<file path="src/rtl/uart_boot_pkg.sv">
// Shared constants, state encoding and strobe helper for the UART boot loader.
package uart_boot_pkg;

    localparam logic [7:0] CMD_STORE = 8'h53;
    localparam logic [7:0] CMD_GO    = 8'h47;
    localparam logic [7:0] RSP_ACK   = 8'h06;
    localparam logic [7:0] RSP_NAK   = 8'h15;

    typedef enum logic [2:0] {
        S_IDLE,
        S_ST_ADDR,
        S_ST_LEN,
        S_DATA,
        S_DRAIN,
        S_GO_ADDR,
        S_RESP
    } state_t;

    // Byte enables for a word whose highest filled lane is 'lane'.
    function automatic logic [3:0] lane_strb(input logic [1:0] lane);
        case (lane)
            2'd0:    lane_strb = 4'b0001;
            2'd1:    lane_strb = 4'b0011;
            2'd2:    lane_strb = 4'b0111;
            default: lane_strb = 4'b1111;
        endcase
    endfunction

endpackage

</file>
<file path="src/rtl/uart_boot_loader_ctrl_if.sv">
// UART byte streams and memory write port of the boot loader, as one bundle.
interface uart_boot_loader_ctrl_if;

    logic        rx_valid;
    logic [7:0]  rx_data;
    logic        tx_valid;
    logic        tx_ready;
    logic [7:0]  tx_data;
    logic        mem_req;
    logic        mem_gnt;
    logic        mem_error;
    logic [31:0] mem_addr;
    logic [31:0] mem_wdata;
    logic [3:0]  mem_strb;

    modport master (
        input  rx_valid, rx_data, tx_ready, mem_gnt, mem_error,
        output tx_valid, tx_data, mem_req, mem_addr, mem_wdata, mem_strb
    );

    modport slave (
        output rx_valid, rx_data, tx_ready, mem_gnt, mem_error,
        input  tx_valid, tx_data, mem_req, mem_addr, mem_wdata, mem_strb
    );

endinterface

</file>
<file path="src/rtl/uart_boot_word_pack.sv">
// Packs payload bytes into words and holds one write on the req/gnt bus.
module uart_boot_word_pack
    import uart_boot_pkg::*;
(
    input  logic        g_clk,
    input  logic        g_reset,
    input  logic        i_base_load,
    input  logic [31:0] i_base_addr,
    input  logic        i_byte_valid,
    input  logic [7:0]  i_byte,
    input  logic [1:0]  i_lane,
    input  logic        i_last,
    input  logic        i_mem_gnt,
    output logic        o_mem_req,
    output logic [31:0] o_mem_addr,
    output logic [31:0] o_mem_wdata,
    output logic [3:0]  o_mem_strb,
    output logic        o_overrun,
    output logic        o_busy
);

    logic [31:0] r_assy;
    logic [31:0] r_next_addr;
    logic [31:0] r_addr;
    logic [31:0] r_wdata;
    logic [3:0]  r_strb;
    logic        r_req;

    logic [31:0] w_word;
    logic        w_complete;
    logic        w_accept;

    // NOTE: every always_comb output gets a default first, so no path can infer a latch.
    always_comb begin
        w_word = (i_lane == 2'd0) ? 32'd0 : r_assy;
        case (i_lane)
            2'd0:    w_word[7:0]   = i_byte;
            2'd1:    w_word[15:8]  = i_byte;
            2'd2:    w_word[23:16] = i_byte;
            default: w_word[31:24] = i_byte;
        endcase
    end

    assign w_complete = i_byte_valid && ((i_lane == 2'd3) || i_last);
    // A grant in the same cycle frees the write register for the new word.
    assign w_accept   = w_complete && (!r_req || i_mem_gnt);
    assign o_overrun  = w_complete && !w_accept;

    // NOTE: sequential state uses non-blocking assignments so all registers update together.
    always_ff @(posedge g_clk) begin
        if (g_reset) begin
            r_assy      <= '0;
            r_next_addr <= '0;
            r_addr      <= '0;
            r_wdata     <= '0;
            r_strb      <= '0;
            r_req       <= 1'b0;
        end else begin
            if (i_byte_valid)
                r_assy <= w_word;
            if (i_base_load)
                r_next_addr <= i_base_addr;
            else if (w_complete)
                r_next_addr <= r_next_addr + 32'd4;
            if (w_accept) begin
                r_req   <= 1'b1;
                r_addr  <= r_next_addr;
                r_wdata <= w_word;
                r_strb  <= lane_strb(i_lane);
            end else if (r_req && i_mem_gnt) begin
                r_req <= 1'b0;
            end
        end
    end

    assign o_mem_req   = r_req;
    assign o_mem_addr  = r_addr;
    assign o_mem_wdata = r_wdata;
    assign o_mem_strb  = r_strb;
    assign o_busy      = r_req;

endmodule

</file>
<file path="src/rtl/uart_boot_loader_ctrl.sv">
// Host command frame sequencer: STORE writes memory, GO releases the CPU; each frame gets ACK/NAK.
module uart_boot_loader_ctrl
    import uart_boot_pkg::*;
#(
    parameter int unsigned TIMEOUT_CYCLES  = 2_000_000,
    parameter logic [31:0] RESET_BOOT_ADDR = 32'h0000_0000
)(
    input  logic                    g_clk,
    input  logic                    g_reset,
    uart_boot_loader_ctrl_if.master bus,
    output logic                    cpu_hold,
    output logic [31:0]             boot_addr
);

    localparam logic [31:0] TIMEOUT_LAST = 32'(TIMEOUT_CYCLES - 1);

    state_t      r_state;
    state_t      w_next;
    logic [31:0] r_cnt;
    logic [31:0] r_shift;
    logic [31:0] r_len;
    logic [31:0] r_idle_cnt;
    logic [31:0] r_boot_addr;
    logic        r_cpu_hold;
    logic        r_err;
    logic [7:0]  r_tx_data;

    logic [31:0] w_field;
    logic        w_field_done;
    logic        w_counting;
    logic        w_timeout;
    logic        w_last;
    logic        w_err_set;
    logic        w_overrun;
    logic        w_busy;

    // Multi-byte fields arrive little-endian, so each byte enters at the top.
    assign w_field      = {bus.rx_data, r_shift[31:8]};
    assign w_field_done = bus.rx_valid && (r_cnt[1:0] == 2'd3);
    assign w_counting   = r_state inside {S_ST_ADDR, S_ST_LEN, S_DATA, S_GO_ADDR};
    assign w_timeout    = w_counting && !bus.rx_valid && (r_idle_cnt == TIMEOUT_LAST);
    assign w_last       = (r_cnt == r_len - 32'd1);

    always_comb begin
        w_next    = r_state;
        w_err_set = 1'b0;
        case (r_state)
            S_IDLE: if (bus.rx_valid) begin
                if (bus.rx_data == CMD_STORE)   w_next = S_ST_ADDR;
                else if (bus.rx_data == CMD_GO) w_next = S_GO_ADDR;
                else begin
                    w_err_set = 1'b1;
                    w_next    = S_RESP;
                end
            end
            S_ST_ADDR: if (w_field_done) begin
                if (w_field[1:0] != 2'b00) begin
                    w_err_set = 1'b1;
                    w_next    = S_RESP;
                end else begin
                    w_next = S_ST_LEN;
                end
            end
            S_ST_LEN:  if (w_field_done) w_next = (w_field == 32'd0) ? S_RESP : S_DATA;
            S_DATA:    if (bus.rx_valid && w_last) w_next = S_DRAIN;
            S_DRAIN:   if (!w_busy || bus.mem_gnt) w_next = S_RESP;
            S_GO_ADDR: if (w_field_done) w_next = S_RESP;
            S_RESP:    if (bus.tx_ready) w_next = S_IDLE;
            default:   w_next = S_IDLE;
        endcase
        if (w_timeout) begin
            w_err_set = 1'b1;
            w_next    = S_RESP;
        end
        if (w_overrun || (bus.mem_req && bus.mem_gnt && bus.mem_error))
            w_err_set = 1'b1;
    end

    always_ff @(posedge g_clk) begin
        if (g_reset) begin
            r_state     <= S_IDLE;
            r_cnt       <= '0;
            r_shift     <= '0;
            r_len       <= '0;
            r_idle_cnt  <= '0;
            r_boot_addr <= RESET_BOOT_ADDR;
            r_cpu_hold  <= 1'b1;
            r_err       <= 1'b0;
            r_tx_data   <= '0;
        end else begin
            r_state    <= w_next;
            r_idle_cnt <= (w_counting && !bus.rx_valid) ? r_idle_cnt + 32'd1 : 32'd0;
            if (r_state != w_next)
                r_cnt <= '0;
            else if (bus.rx_valid && w_counting)
                r_cnt <= r_cnt + 32'd1;
            if (bus.rx_valid)
                r_shift <= w_field;
            if (r_state == S_ST_LEN && w_field_done)
                r_len <= w_field;
            if (r_state == S_GO_ADDR && w_field_done) begin
                r_boot_addr <= w_field;
                r_cpu_hold  <= 1'b0;
            end
            if (r_state == S_RESP && bus.tx_ready)
                r_err <= 1'b0;
            if (w_err_set)
                r_err <= 1'b1;
            // Response byte is frozen on entry so a late write error cannot alter it mid-handshake.
            if (w_next == S_RESP && r_state != S_RESP)
                r_tx_data <= (r_err || w_err_set) ? RSP_NAK : RSP_ACK;
        end
    end

    uart_boot_word_pack u_pack (
        .g_clk        (g_clk),
        .g_reset      (g_reset),
        .i_base_load  (r_state == S_ST_ADDR && w_field_done),
        .i_base_addr  (w_field),
        .i_byte_valid (bus.rx_valid && r_state == S_DATA),
        .i_byte       (bus.rx_data),
        .i_lane       (r_cnt[1:0]),
        .i_last       (w_last),
        .i_mem_gnt    (bus.mem_gnt),
        .o_mem_req    (bus.mem_req),
        .o_mem_addr   (bus.mem_addr),
        .o_mem_wdata  (bus.mem_wdata),
        .o_mem_strb   (bus.mem_strb),
        .o_overrun    (w_overrun),
        .o_busy       (w_busy)
    );

    assign bus.tx_valid = (r_state == S_RESP);
    assign bus.tx_data  = r_tx_data;
    assign cpu_hold     = r_cpu_hold;
    assign boot_addr    = r_boot_addr;

endmodule

</file>
<file path="src/flat_wrapper.sv">
// flat-port wrapper written by rule: the top's interface ports become plain ports
module uart_boot_loader_ctrl_flat import uart_boot_pkg::*;
#(
    parameter int unsigned TIMEOUT_CYCLES  = 2_000_000,
    parameter logic [31:0] RESET_BOOT_ADDR = 32'h0000_0000
)
  (g_clk, g_reset, cpu_hold, boot_addr, bus_rx_valid, bus_rx_data, bus_tx_ready, bus_mem_gnt, bus_mem_error, bus_tx_valid, bus_tx_data, bus_mem_req, bus_mem_addr, bus_mem_wdata, bus_mem_strb);
  uart_boot_loader_ctrl_if bus_i ();
  input  logic g_clk;
  input  logic g_reset;
  output logic cpu_hold;
  output logic [31:0] boot_addr;
  input wire logic [$bits(bus_i.rx_valid)-1:0] bus_rx_valid;
  input wire logic [$bits(bus_i.rx_data)-1:0] bus_rx_data;
  input wire logic [$bits(bus_i.tx_ready)-1:0] bus_tx_ready;
  input wire logic [$bits(bus_i.mem_gnt)-1:0] bus_mem_gnt;
  input wire logic [$bits(bus_i.mem_error)-1:0] bus_mem_error;
  output wire logic [$bits(bus_i.tx_valid)-1:0] bus_tx_valid;
  output wire logic [$bits(bus_i.tx_data)-1:0] bus_tx_data;
  output wire logic [$bits(bus_i.mem_req)-1:0] bus_mem_req;
  output wire logic [$bits(bus_i.mem_addr)-1:0] bus_mem_addr;
  output wire logic [$bits(bus_i.mem_wdata)-1:0] bus_mem_wdata;
  output wire logic [$bits(bus_i.mem_strb)-1:0] bus_mem_strb;
  assign bus_i.rx_valid = bus_rx_valid;
  assign bus_i.rx_data = bus_rx_data;
  assign bus_i.tx_ready = bus_tx_ready;
  assign bus_i.mem_gnt = bus_mem_gnt;
  assign bus_i.mem_error = bus_mem_error;
  assign bus_tx_valid = bus_i.tx_valid;
  assign bus_tx_data = bus_i.tx_data;
  assign bus_mem_req = bus_i.mem_req;
  assign bus_mem_addr = bus_i.mem_addr;
  assign bus_mem_wdata = bus_i.mem_wdata;
  assign bus_mem_strb = bus_i.mem_strb;
  uart_boot_loader_ctrl #(.TIMEOUT_CYCLES(TIMEOUT_CYCLES), .RESET_BOOT_ADDR(RESET_BOOT_ADDR)) u_core (.g_clk(g_clk), .g_reset(g_reset), .bus(bus_i), .cpu_hold(cpu_hold), .boot_addr(boot_addr));
endmodule
</file>
<file path="config.mk">
export PLATFORM = asap7
export DESIGN_NAME = uart_boot_loader_ctrl_flat
export DESIGN_NICKNAME = d
export VERILOG_FILES = /design/src/rtl/uart_boot_pkg.sv /design/src/rtl/uart_boot_loader_ctrl_if.sv /design/src/rtl/uart_boot_word_pack.sv /design/src/rtl/uart_boot_loader_ctrl.sv /design/src/flat_wrapper.sv
export SDC_FILE = /design/constraint.sdc
export NUM_CORES = 1
export LEC_CHECK = 0
export BUFFER_PORTS_ARGS = -buffer_cell BUFx2_ASAP7_75t_R
export CAP_MARGIN = 20
export CORE_ASPECT_RATIO = 0.5
export CORE_UTILIZATION = 43
export CORNER = TC
export DETAILED_ROUTE_END_ITERATION = 10
export PLACE_DENSITY = 0.59
export SLEW_MARGIN = 20
export SYNTH_ARGS = -nofsm -noshare
export SYNTH_HDL_FRONTEND = slang
export SYNTH_SLANG_ARGS = --single-unit
</file>
<file path="constraint.sdc">
# times in ps, capacitances in fF
create_clock -name g_clk -period 770 [get_ports g_clk]
set_clock_uncertainty 15 [all_clocks]
set_input_delay 0 -clock g_clk [delete_from_list [all_inputs] [get_ports g_clk]]
set_output_delay 0 -clock g_clk [all_outputs]
set_load 2 [all_outputs]
</file>
==> reports/summary.md, run 1 <==
### Run status
* finished, final reports clean — result of the run

### Layout
* 7.08% — signed area change from the synthesized netlist to the final layout
* 1748 — final net count
* 0 — number of inserted diodes
* 2481 — number of fill cells in the layout
* 0.347 — share of cells above drive strength 1
* 0.467 — final design utilization

### Clock network
* 50 — number of buffers added to fix hold violations after cts
* 293 — number of clock sinks seen by CTS
* 3 — maximum clock path buffer count
* built — clock tree from TritonCTS
* BUFx8_ASAP7_75t_R — root buf cell
* 1 — maximum level of the CTS H-tree
* 16 — number of clock buffers inserted by TritonCTS
* 18 ps — clock transition time at the flip-flop clock pins of the worst setup and hold paths
* 88 ps — clock insertion delay at the later pin of the skew report
* 0 — post-cts sizing count
* 0 — number of buffers added for setup after CTS

### STA
* 0 ps — setup_tns
* 0 — max-slew violation count
* 0 — setup violators final
* 0.852 — fin crit share
* 0 — number of endpoints with negative hold slack in the final report
* 1520 MHz — max frequency
* 0.296 — slew margin rel.
* 656 ps — Final Critical Period
* no — unrepaired setup endpoints after global routing
* 225 ps — pin slew with the least headroom to its limit

### Floorplanning
* 0.436 — Initial Utilization
* 58 — number of standard-cell rows in the floorplan
* 496 sq um — area of the core region
* 601 sq um — DIE AREA
* 125 — IO Pins
* 17.8 microns — Chip Height
* 33.7 microns — die width

### Logic synthesis
* 1652 — cells after synthesis
* 0.131 sq um — post-synthesis area per instance
* 216 sq um — Post-Synthesis Cell Area
* 0.396 — share of the yosys chip area belonging to registers
* 293 — synthesis-stage register bit count
* 1 — Ys Warns
* 40 — Cell variety after synth

### Drt
* 2.69 microns — Routed wire per std cell
* 0 — remaining number of nets flagged by the antenna check after routing
* 494 — starting DRC count in detailed routing
* 8.34 — vias per cell
* 446 microns — M4 layer wire length in the routed design
* 15700 — vias
* 0 — Residual DRC
* 2330 microns — sum of M3 wire segment lengths after detailed routing
* 4 — number of optimization iterations in the first detailed-route pass
* 5080 microns — Detailed Route WL
* 2180 microns — wl on M2
* M5 — Highest Signal Layer

### Power
* 625 uW — internal portion of total power
* 0.058 — Gate power share
* 199 uW — power spent charging and discharging nets
* 0.382 — Clock power frac
* 3560 mW/mm^2 — power density of the placed cells
* 0.560 — relative contribution of sequential cells to total power
* 233 nW — leakage power of the design
* 1.60 mV — worst supply voltage drop on vdd
* 0.242 — net switching fraction of the power

### Place
* 120 — buffers added on ports
* 3420 microns — half-perimeter wire length of the detailed placement result
* 0.571 — global placement routability congestion

### GRT
* 14000 — vias in the first global route
* 0.0977 — aggregate global-route resource usage
* 7670 microns — wire length of the first global-routing pass
* 0 — remaining global-route overflow
* 75 — maximum number of pins on one net before global-route repair

### Critical path
* 834 ps — critical path required time
* register to register — WS Path Type
* register — element type at the critical path end
* 32 — maximum fanout along the worst path
* register — kind of start point of the critical path
* 720 ps — critical path arrival

### Hold path
* input port to register — type of the worst min-delay path

### Run
* 0 — max-capacitance violation count

-- final timing paths --
path,startpoint,end,slack (ps),depth (start not counted)
worst max-delay path,u_core.r_len[2]$_SDFFE_PP0P_,u_core.r_cnt[8]$_SDFFE_PP0P_,114,11
worst min-delay path,bus_rx_data[1],u_core.r_len[25]$_SDFFE_PP0P_,2,5
worst min register to register,u_core.bus.tx_data[2]$_SDFFE_PP0P_,u_core.bus.tx_data[2]$_SDFFE_PP0P_,42,1
worst max register to register,u_core.r_len[2]$_SDFFE_PP0P_,u_core.r_cnt[8]$_SDFFE_PP0P_,114,11
-- placed cells by master (no fill, tap or decap), types with 2 or more instances in the layout --
cell                    n
XNOR2x2_ASAP7_75t_R    28
XOR2x2_ASAP7_75t_R     32
AND4x1_ASAP7_75t_R     36
AO22x1_ASAP7_75t_R     16
DFFHQNx1_ASAP7_75t_R  293
OAI22x1_ASAP7_75t_R     2
NAND3x1_ASAP7_75t_R     8
BUFx6f_ASAP7_75t_R      2
AOI211x1_ASAP7_75t_R   47
AO21x1_ASAP7_75t_R     63
NOR3x1_ASAP7_75t_R      5
OAI21x1_ASAP7_75t_R    19
OA31x2_ASAP7_75t_R      2
AND5x1_ASAP7_75t_R     16
OA211x2_ASAP7_75t_R   222
OR5x1_ASAP7_75t_R      13
AND3x1_ASAP7_75t_R     77
BUFx16f_ASAP7_75t_R    14
OR3x1_ASAP7_75t_R      55
AND2x2_ASAP7_75t_R     35
NAND2x1_ASAP7_75t_R   197
AOI21x1_ASAP7_75t_R    10
TIELOx1_ASAP7_75t_R     4
OA21x2_ASAP7_75t_R     24
AO32x1_ASAP7_75t_R     19
BUFx10_ASAP7_75t_R      2
AND5x2_ASAP7_75t_R      2
INVx1_ASAP7_75t_R     190
NOR2x1_ASAP7_75t_R     45
INVx5_ASAP7_75t_R       3
OR4x1_ASAP7_75t_R      18
BUFx3_ASAP7_75t_R      17
OR2x2_ASAP7_75t_R      37
BUFx2_ASAP7_75t_R     172
AOI221x1_ASAP7_75t_R    2
BUFx8_ASAP7_75t_R       3
-- synthesized netlist by cell type --
library cell | count | area (sq um)
AND2x2_ASAP7_75t_R | 35 | 3.06
AND3x1_ASAP7_75t_R | 77 | 6.74
AND4x1_ASAP7_75t_R | 36 | 3.67
AND5x1_ASAP7_75t_R | 16 | 1.87
AND5x2_ASAP7_75t_R | 2 | 0.583
AO211x2_ASAP7_75t_R | 1 | 0.233
AO21x1_ASAP7_75t_R | 63 | 5.51
AO221x1_ASAP7_75t_R | 1 | 0.146
AO22x1_ASAP7_75t_R | 16 | 2.10
AO22x2_ASAP7_75t_R | 1 | 0.146
AO31x2_ASAP7_75t_R | 1 | 0.233
AO32x1_ASAP7_75t_R | 19 | 2.22
AOI211x1_ASAP7_75t_R | 47 | 8.22
AOI21x1_ASAP7_75t_R | 10 | 1.17
AOI221x1_ASAP7_75t_R | 2 | 0.408
AOI22x1_ASAP7_75t_R | 1 | 0.146
BUFx2_ASAP7_75t_R | 117 | 8.53
BUFx3_ASAP7_75t_R | 7 | 0.612
BUFx4f_ASAP7_75t_R | 5 | 0.583
DFFHQNx1_ASAP7_75t_R | 293 | 85.4
INVx1_ASAP7_75t_R | 191 | 8.35
NAND2x1_ASAP7_75t_R | 197 | 17.2
NAND3x1_ASAP7_75t_R | 8 | 1.28
NOR2x1_ASAP7_75t_R | 45 | 3.94
NOR3x1_ASAP7_75t_R | 5 | 0.802
OA211x2_ASAP7_75t_R | 222 | 25.9
OA21x2_ASAP7_75t_R | 24 | 2.45
OA22x2_ASAP7_75t_R | 1 | 0.146
OA31x2_ASAP7_75t_R | 2 | 0.437
OAI21x1_ASAP7_75t_R | 19 | 2.22
OAI22x1_ASAP7_75t_R | 2 | 0.292
OR2x2_ASAP7_75t_R | 37 | 3.24
OR3x1_ASAP7_75t_R | 55 | 4.81
OR3x2_ASAP7_75t_R | 1 | 0.102
OR4x1_ASAP7_75t_R | 18 | 1.84
OR5x1_ASAP7_75t_R | 13 | 1.52
TIELOx1_ASAP7_75t_R | 1 | 0.0437
XNOR2x1_ASAP7_75t_R | 1 | 0.175
XNOR2x2_ASAP7_75t_R | 28 | 4.49
XOR2x2_ASAP7_75t_R | 32 | 5.13
-- cells by family (layout without fill, tap and decap cells) --
family	count (synthesis)	in the layout	synth area share
AOI/OAI and AO/OA	432	432	0.241
and+or+nand+nor	545	545	0.235
DFF	293	293	0.396
other	1	4	0.000202
buffers and inverters	320	407	0.0837
xor gates and xnor gates	61	61	0.0454
-- power by group through the flow --
stage	logic (mW)	registers, mW	clock network (mW)
final	0.0480	0.462	0.315
after global routing	0.0503	0.461	0.329
after CTS	0.0477	0.463	0.316
after detailed placement	0.0432	0.479	0
after global placement	0.0428	0.478	0
after floorplan	0.0376	0.475	0
-- through the flow --
| stage | hold WS [ps] | total power, mW | cells | area [sq um] | worst slack (ps) |
|---|---|---|---|---|---|
| 4_1_cts | 0.761 | 0.826 | 1887 | 231 | 122 |
| 3_5_place_dp | 25.8 | 0.522 | 1811 | 221 | 126 |
| 5_1_grt | 1.87 | 0.840 | 1888 | 231 | 92.5 |
| 3_3_place_gp | 26.1 | 0.521 | 1811 | 221 | 136 |
| 2_1_floorplan | 2.89 | 0.513 | 1655 | 216 | 258 |
| 6_report | 2.37 | 0.824 | 1888 | 231 | 114 |
-- state kept, by name, indices dropped and copies added (netlist names), 32 cells and up --
| name | flops |
|---|---|
| u_core.boot_addr | 32 |
| u_core.r_cnt | 32 |
| u_core.r_idle_cnt | 32 |
| u_core.r_len | 32 |
| u_core.u_pack.o_mem_addr | 32 |
| u_core.u_pack.o_mem_wdata | 32 |
| u_core.u_pack.r_assy | 32 |
| u_core.u_pack.r_next_addr | 32 |
-- routing by layer --
metal	GRT usage	vias up
M3	0.185	869
M1	-	5917
M5	0.0140	0
M2	0.257	8797
M4	0.0200	155
M7	0	-
M6	0	0
-- critical path: stages (launching register included) --
cell and delay (ps):
DFFHQNx1_ASAP7_75t_R 66, AND4x1_ASAP7_75t_R 95, AND3x1_ASAP7_75t_R 75, AND5x2_ASAP7_75t_R 55, XNOR2x1_ASAP7_75t_R 24, AND5x1_ASAP7_75t_R 42
AND5x2_ASAP7_75t_R 55, BUFx3_ASAP7_75t_R 52, AO211x2_ASAP7_75t_R 45, AOI221x1_ASAP7_75t_R 20, BUFx3_ASAP7_75t_R 49, AND2x2_ASAP7_75t_R 39
-- layout make-up --
cell class,count,area [sq um],area share
timing repair buffer,190,14.4,0.0622
tie,4,0.175,0.000756
inverter,191,8.40,0.0363
multi-input combinational,1038,112,0.486
clock inverter,5,0.729,0.00315
clock buffer,21,5.48,0.0237
sequential,293,85.4,0.369
tap,146,4.26,0.0184
Note: power is estimated with default switching activity, not from simulation.
==> run 2: changes to the inputs <==
--- a/config.mk
+++ b/config.mk
@@ -5,12 +5,11 @@
 export SDC_FILE = /design/constraint.sdc
 export NUM_CORES = 1
 export LEC_CHECK = 0
-export BUFFER_PORTS_ARGS = -buffer_cell BUFx2_ASAP7_75t_R
 export CAP_MARGIN = 20
-export CORE_ASPECT_RATIO = 0.5
 export CORE_UTILIZATION = 43
 export CORNER = TC
 export DETAILED_ROUTE_END_ITERATION = 10
+export DONT_BUFFER_PORTS = 1
 export PLACE_DENSITY = 0.59
 export SLEW_MARGIN = 20
 export SYNTH_ARGS = -nofsm -noshare
==> constraint.sdc (replaced) <==
# times in ps, capacitances in fF
create_clock -name g_clk -period 560 [get_ports g_clk]
set_clock_uncertainty 15 [all_clocks]
set_input_delay 0 -clock g_clk [delete_from_list [all_inputs] [get_ports g_clk]]
set_output_delay 0 -clock g_clk [all_outputs]
set_load 2 [all_outputs]
==> run 2 against run 1 <==
  * Sequential share of layout area up 0.14 points
  * Final cell count shrank 2.0%
  * Via count is 3.8% lower
  * Setup slack got worse by 100 ps
  * Largest power group unchanged
  * Worst hold slack better by 2.4 ps
==> reports/summary.md, run 2 (synthesized netlist as in run 1, its figures left out) <==
### STA
* 0 ps — setup_tns
* 11.3 ps — post-layout worst setup margin
* 226 ps — pin slew with the least headroom to its limit
* 0 — setup violators final
* 549 ps — Final Critical Period
* 0 — number of endpoints with negative hold slack in the final report
* 0.980 — fin crit share
* 1820 MHz — max frequency
* no — unrepaired setup endpoints after global routing
* 0 — max-slew violation count
* 0.293 — slew margin rel.

### Layout
* DFFHQNx1_ASAP7_75t_R, OA211x2_ASAP7_75t_R, NAND2x1_ASAP7_75t_R — most frequent cells in the layout
* 1690 — final net count
* 0.466 — final design utilization
* DFFHQNx1_ASAP7_75t_R — most frequent standard cell in the layout excluding fill and tap cells
* 230 sq um — Layout Cell Area excl Fill
* 6.67% — signed area change from the synthesized netlist to the final layout
* 1850 — count of non-filler cells in the finished layout
* 0 — number of inserted diodes
* 0.326 — share of cells above drive strength 1

### Drt
* 0 — remaining number of nets flagged by the antenna check after routing
* 5010 microns — Detailed Route WL
* 2.71 microns — Routed wire per std cell
* 15100 — vias
* 370 — starting DRC count in detailed routing
* 8.18 — vias per cell
* 2040 microns — wl on M2
* 361 microns — M4 layer wire length in the routed design
* 2460 microns — sum of M3 wire segment lengths after detailed routing
* 4 — number of optimization iterations in the first detailed-route pass
* 0 — Residual DRC

### GRT
* 0.0985 — aggregate global-route resource usage
* 13200 — vias in the first global route
* 7500 microns — wire length of the first global-routing pass
* 0 — remaining global-route overflow
* 150 — maximum number of pins on one net before global-route repair

### Place
* 25.2 ps — setup slack after placement
* 0.548 — global placement routability congestion
* 215 sq um — area of placed instances
* 3270 microns — half-perimeter wire length of the detailed placement result
* 0 — buffers added on ports
* 1726 — Cell Count Post-Placement

### Clock network
* built — clock tree from TritonCTS
* 0 — number of buffers added for setup after CTS
* 19 ps — clock transition time at the flip-flop clock pins of the worst setup and hold paths
* 1 — maximum level of the CTS H-tree
* 3 — maximum clock path buffer count
* 89 ps — clock insertion delay at the later pin of the skew report
* 18 — number of clock buffers inserted by TritonCTS
* 293 — number of clock sinks seen by CTS
* BUFx8_ASAP7_75t_R — root buf cell

### Critical path
* 11 ps — register-to-register setup slack
* u_core.u_pack.o_mem_wdata[27]$_SDFFE_PP0P_ — FF-to-FF End
* u_core.u_pack.o_mem_wdata[27]$_SDFFE_PP0P_ — Worst Setup EP
* OA211x2_ASAP7_75t_R — cell seen most often among critical-path stages
* 38 — maximum fanout along the worst path
* 600 ps — critical path arrival
* register — kind of start point of the critical path
* 611 ps — critical path required time
* u_core.r_len[1]$_SDFFE_PP0P_ — launch point of the worst reg-to-reg path
* 12 — cell depth of the worst setup path
* 64 ps — CP peak stage delay
* register — element type at the critical path end
* register to register — WS Path Type
* 3 — buffers and inverters on the worst path
* u_core.r_len[1]$_SDFFE_PP0P_ — beginning of the critical path
* DFFHQNx1_ASAP7_75t_R — Crit-path slowest cell
* 12 — number of cells traversed by the worst register-to-register path
* AND4x1 -> BUFx4f -> AND4x1 -> XNOR2x2 -> OA211x2 -> AND5x1 -> AND5x2 -> OA211x2 -> BUFx4f -> OA211x2 -> BUFx2 -> AOI211x1 — CP Cell Sequence
* compound AO/OA/AOI/OAI gates — Top Family by Delay on Critical Path

### Floorplanning
* 596 sq um — DIE AREA
* 82 — number of standard-cell rows in the floorplan
* 125 — IO Pins
* 24.4 microns — die width
* 495 sq um — area of the core region
* 0.436 — Initial Utilization
* 24.4 microns — Chip Height

### Run status
* finished, final reports clean — result of the run

### Run
* 0 — max-capacitance violation count

### Power
* 5350 mW/mm^2 — power density of the placed cells
* 232 nW — leakage power of the design
* 2.40 mV — worst supply voltage drop on vdd

### Hold path
* input port to register — type of the worst min-delay path

## run 2: metrics by stage
| step | hold WS (ps) | power [mW] |
|---|---|---|
| 3_3_place_gp | -12.4 | 0.705 |
| 6_report | 4.80 | 1.23 |
| 2_1_floorplan | 2.89 | 0.705 |
| 5_1_grt | 3.38 | 1.26 |
| 4_1_cts | 0.112 | 1.24 |
| 3_5_place_dp | -12.5 | 0.706 |
## run 2: area by class of cell
type	instances	area, sq um
clock buffer	29	8.05
sequential	293	85.4
tap	164	4.78
tie	4	0.175
multi-input combinational	1038	112
timing repair buffer	130	11.1
clock inverter	1	0.0729
fill	2375	265
inverter	191	8.38
## run 2: worst reg2reg max path: cells and delay by family, from the launching register on
kind,cells,stage delay (ps)
AO/OA/AOI/OAI,4,166
AND/OR/NAND/NOR,4,153
XOR/XNOR,1,36
buffers and inverters,3,95
flip-flops,1,64
## run 2: worst min-delay path by stage
stage / cells after the start / slack (ps) / from / end
after detailed placement: 1 / -12 / g_reset / u_core.u_pack.o_mem_wdata[31]$_SDFFE_PP0P_
after floorplan: 2 / 3 / bus_tx_ready / u_core.r_err$_SDFFE_PP0P_
final: 5 / 5 / bus_rx_data[4] / u_core.r_shift[28]$_SDFFE_PP0P_
after global placement: 1 / -12 / g_reset / u_core.u_pack.o_mem_wdata[31]$_SDFFE_PP0P_
after CTS: 7 / 0.1 / g_reset / u_core.u_pack.r_next_addr[30]$_SDFFE_PP0P_
after global routing: 5 / 3 / bus_rx_valid / u_core.r_shift[30]$_SDFFE_PP0P_
## run 2: per-layer routing
| metal | part of all wire | GRT usage |
|---|---|---|
| M2 | 0.41 | 0.242 |
| M3 | 0.49 | 0.202 |
| M4 | 0.072 | 0.0172 |
| M5 | 0.028 | 0.0178 |
| M6 | 0 | 0 |
| M7 | 0 | 0 |
## run 2: report_power, final
| group | internal (mW) | switching, mW | total, mW |
|---|---|---|---|
| Clock | 0.303 | 0.223 | 0.527 |
| Sequential | 0.628 | 0.00823 | 0.636 |
| Combinational | 0.0260 | 0.0431 | 0.0692 |
| Total | 0.957 | 0.275 | 1.23 |
## run 2: what timing repair did
action	CTS	global route
hold endpoints to repair	167	27
hold buffers	89	3
setup endpoints to repair	0	13
==> run 3: changes to the inputs <==
--- a/config.mk
+++ b/config.mk
@@ -6,11 +6,11 @@
 export NUM_CORES = 1
 export LEC_CHECK = 0
 export CAP_MARGIN = 20
-export CORE_UTILIZATION = 43
+export CORE_UTILIZATION = 57
 export CORNER = TC
 export DETAILED_ROUTE_END_ITERATION = 10
 export DONT_BUFFER_PORTS = 1
-export PLACE_DENSITY = 0.59
+export PLACE_DENSITY = 0.75
 export SLEW_MARGIN = 20
 export SYNTH_ARGS = -nofsm -noshare
 export SYNTH_HDL_FRONTEND = slang
==> run 3 against run 2 <==
  * Non-clock buffer count increased by 20
  * Utilization grew 16 points
  * Combinational power rose by 0.6%
  * Setup slack better by 0.93 ps
  * Final cell count increased by 1.7%
  * Design area is 0.85% higher
  * Die area fell by 23%
  * Fmax up 0.17%
==> reports/summary.md, run 3 (synthesized netlist as in run 1, its figures left out) <==
### Critical path
* u_core.r_len[10]$_SDFFE_PP0P_ — launch point of the worst reg-to-reg path
* register — element type at the critical path end
* AND5x1 -> BUFx3 -> AND4x1 -> AND4x1 -> XNOR2x2 -> AND5x1 -> AND5x2 -> OA211x2 -> BUFx3 -> OA211x2 -> BUFx2 -> AOI211x1 — CP Cell Sequence
* 12 ps — register-to-register setup slack
* DFFHQNx1_ASAP7_75t_R — Crit-path slowest cell
* 610 ps — critical path arrival
* 28 — maximum fanout along the worst path
* u_core.u_pack.o_mem_wdata[29]$_SDFFE_PP0P_ — Worst Setup EP
* 622 ps — critical path required time
* 12 — number of cells traversed by the worst register-to-register path
* u_core.u_pack.o_mem_wdata[29]$_SDFFE_PP0P_ — FF-to-FF End
* register — kind of start point of the critical path
* 65 ps — CP peak stage delay
* register to register — WS Path Type
* u_core.r_len[10]$_SDFFE_PP0P_ — beginning of the critical path

### Hold path
* g_reset — worst min-delay path startpoint
* input port to register — type of the worst min-delay path

### STA
* 0 — number of endpoints with negative hold slack in the final report
* 0.307 — slew margin rel.
* 0 — setup violators final
* 0 — max-slew violation count
* 0.978 — fin crit share
* 222 ps — pin slew with the least headroom to its limit
* 12.2 ps — post-layout worst setup margin
* no — unrepaired setup endpoints after global routing
* 548 ps — Final Critical Period
* 1830 MHz — max frequency
* 0 ps — setup_tns

### Place
* 214 sq um — area of placed instances
* 0 — buffers added on ports
* 27.7 ps — setup slack after placement
* 0.593 — global placement routability congestion
* 2980 microns — half-perimeter wire length of the detailed placement result

### Floorplanning
* 461 sq um — DIE AREA
* 0.580 — Initial Utilization
* 71 — number of standard-cell rows in the floorplan
* 125 — IO Pins
* 21.5 microns — die width
* 21.5 microns — Chip Height
* 373 sq um — area of the core region

### Clock network
* 18 ps — clock transition time at the flip-flop clock pins of the worst setup and hold paths
* 3 — maximum clock path buffer count
* 100 ps — clock insertion delay at the later pin of the skew report
* 2 — maximum level of the CTS H-tree
* 36 — number of clock buffers inserted by TritonCTS
* BUFx4_ASAP7_75t_R — root buf cell
* 293 — number of clock sinks seen by CTS
* built — clock tree from TritonCTS

### Layout
* DFFHQNx1_ASAP7_75t_R — most frequent standard cell in the layout excluding fill and tap cells
* DFFHQNx1_ASAP7_75t_R, OA211x2_ASAP7_75t_R, NAND2x1_ASAP7_75t_R — most frequent cells in the layout
* 7.57% — signed area change from the synthesized netlist to the final layout
* 1728 — final net count
* 232 sq um — Layout Cell Area excl Fill
* 0.347 — share of cells above drive strength 1
* 85.4 sq um — flip-flop and latch area
* 112 sq um — area occupied by multi-input gates
* 0 — number of inserted diodes
* 1788 — number of fill cells in the layout

### Drt
* 0 — Residual DRC
* 4620 microns — Detailed Route WL
* 0 — remaining number of nets flagged by the antenna check after routing
* 2.46 microns — Routed wire per std cell
* 8.17 — vias per cell
* 4 — number of optimization iterations in the first detailed-route pass
* 15400 — vias
* 581 — starting DRC count in detailed routing

### GRT
* 13700 — vias in the first global route
* 7130 microns — wire length of the first global-routing pass
* 0.118 — aggregate global-route resource usage
* 95 — maximum number of pins on one net before global-route repair
* 0 — remaining global-route overflow

### Power
* 5220 mW/mm^2 — power density of the placed cells
* 233 nW — leakage power of the design
* 1.21 mW — sum of internal, switching and leakage power
* 1.90 mV — worst supply voltage drop on vdd

### Run
* 0 — max-capacitance violation count

### Run status
* finished, final reports clean — result of the run

[run 3: cell count changes in the layout (fill, tap and decap cells not counted), sizes merged]
cell,previous run,this run
BUF,159,210
CKINVDC,0,1
INV,192,193
[run 3: worst max-delay path, delay by kind of cell, from the launching register on]
| family | cells | cell delay, ps |
|---|---|---|
| compound gates | 3 | 113 |
| xor+xnor | 1 | 36 |
| simple gates | 5 | 196 |
| flops | 1 | 65 |
| buf+inv | 3 | 83 |
[run 3: worst min-delay path by stage]
stage          slack (ps)                                         to  cells past startpoint
2_1_floorplan           3                  u_core.r_err$_SDFFE_PP0P_                      2
3_3_place_gp          -14         u_core.bus.tx_data[2]$_SDFFE_PP0P_                      1
3_5_place_dp          -12         u_core.bus.tx_data[2]$_SDFFE_PP0P_                      1
4_1_cts              0.01                  u_core.r_err$_SDFFE_PP0P_                      8
5_1_grt               0.4              u_core.r_len[29]$_SDFFE_PP0P_                      6
6_report                8  u_core.u_pack.o_mem_wdata[7]$_SDFFE_PP0P_                      6
[run 3: timing repair]
item / CTS / global route
setup buffers: 0 / 3
endpoints found under the setup margin: 0 / 20
hold endpoints to repair: 185 / 14
hold buffers: 101 / 4
[run 3: stage by stage]
stage | hold slack, ps | utilization | cells
floorplan | 2.89 | - | 1655
global placement | -13.7 | 0.576 | 1708
detailed placement | -11.9 | 0.576 | 1708
CTS | 0.00960 | 0.620 | 1872
global route | 0.389 | 0.624 | 1881
finish | 8.09 | 0.624 | 1881
[run 3: area by class of cell]
cell class                      count  share of cell area
Clock buffer                       60              0.0371
Clock inverter                      3             0.00201
Inverter                          191              0.0361
Multi-Input combinational cell   1038               0.484
Sequential cell                   293               0.368
Tap cell                          142              0.0178
Tie cell                            4            0.000753
Timing Repair Buffer              150              0.0545
[run 3: where the power goes]
part	internal [mW]	switching, mW
Clock	0.282	0.226
Combinational	0.0266	0.0428
Sequential	0.628	0.00811
Total	0.937	0.277
[run 3: layer usage]
layer,global-route usage,up-vias,routed length (microns)
M7,0,-,0
M6,0,0,0
M5,0.0247,0,132
M4,0.0333,140,528
M3,0.240,1005,2260
M2,0.278,8327,1700
M1,-,5893,-
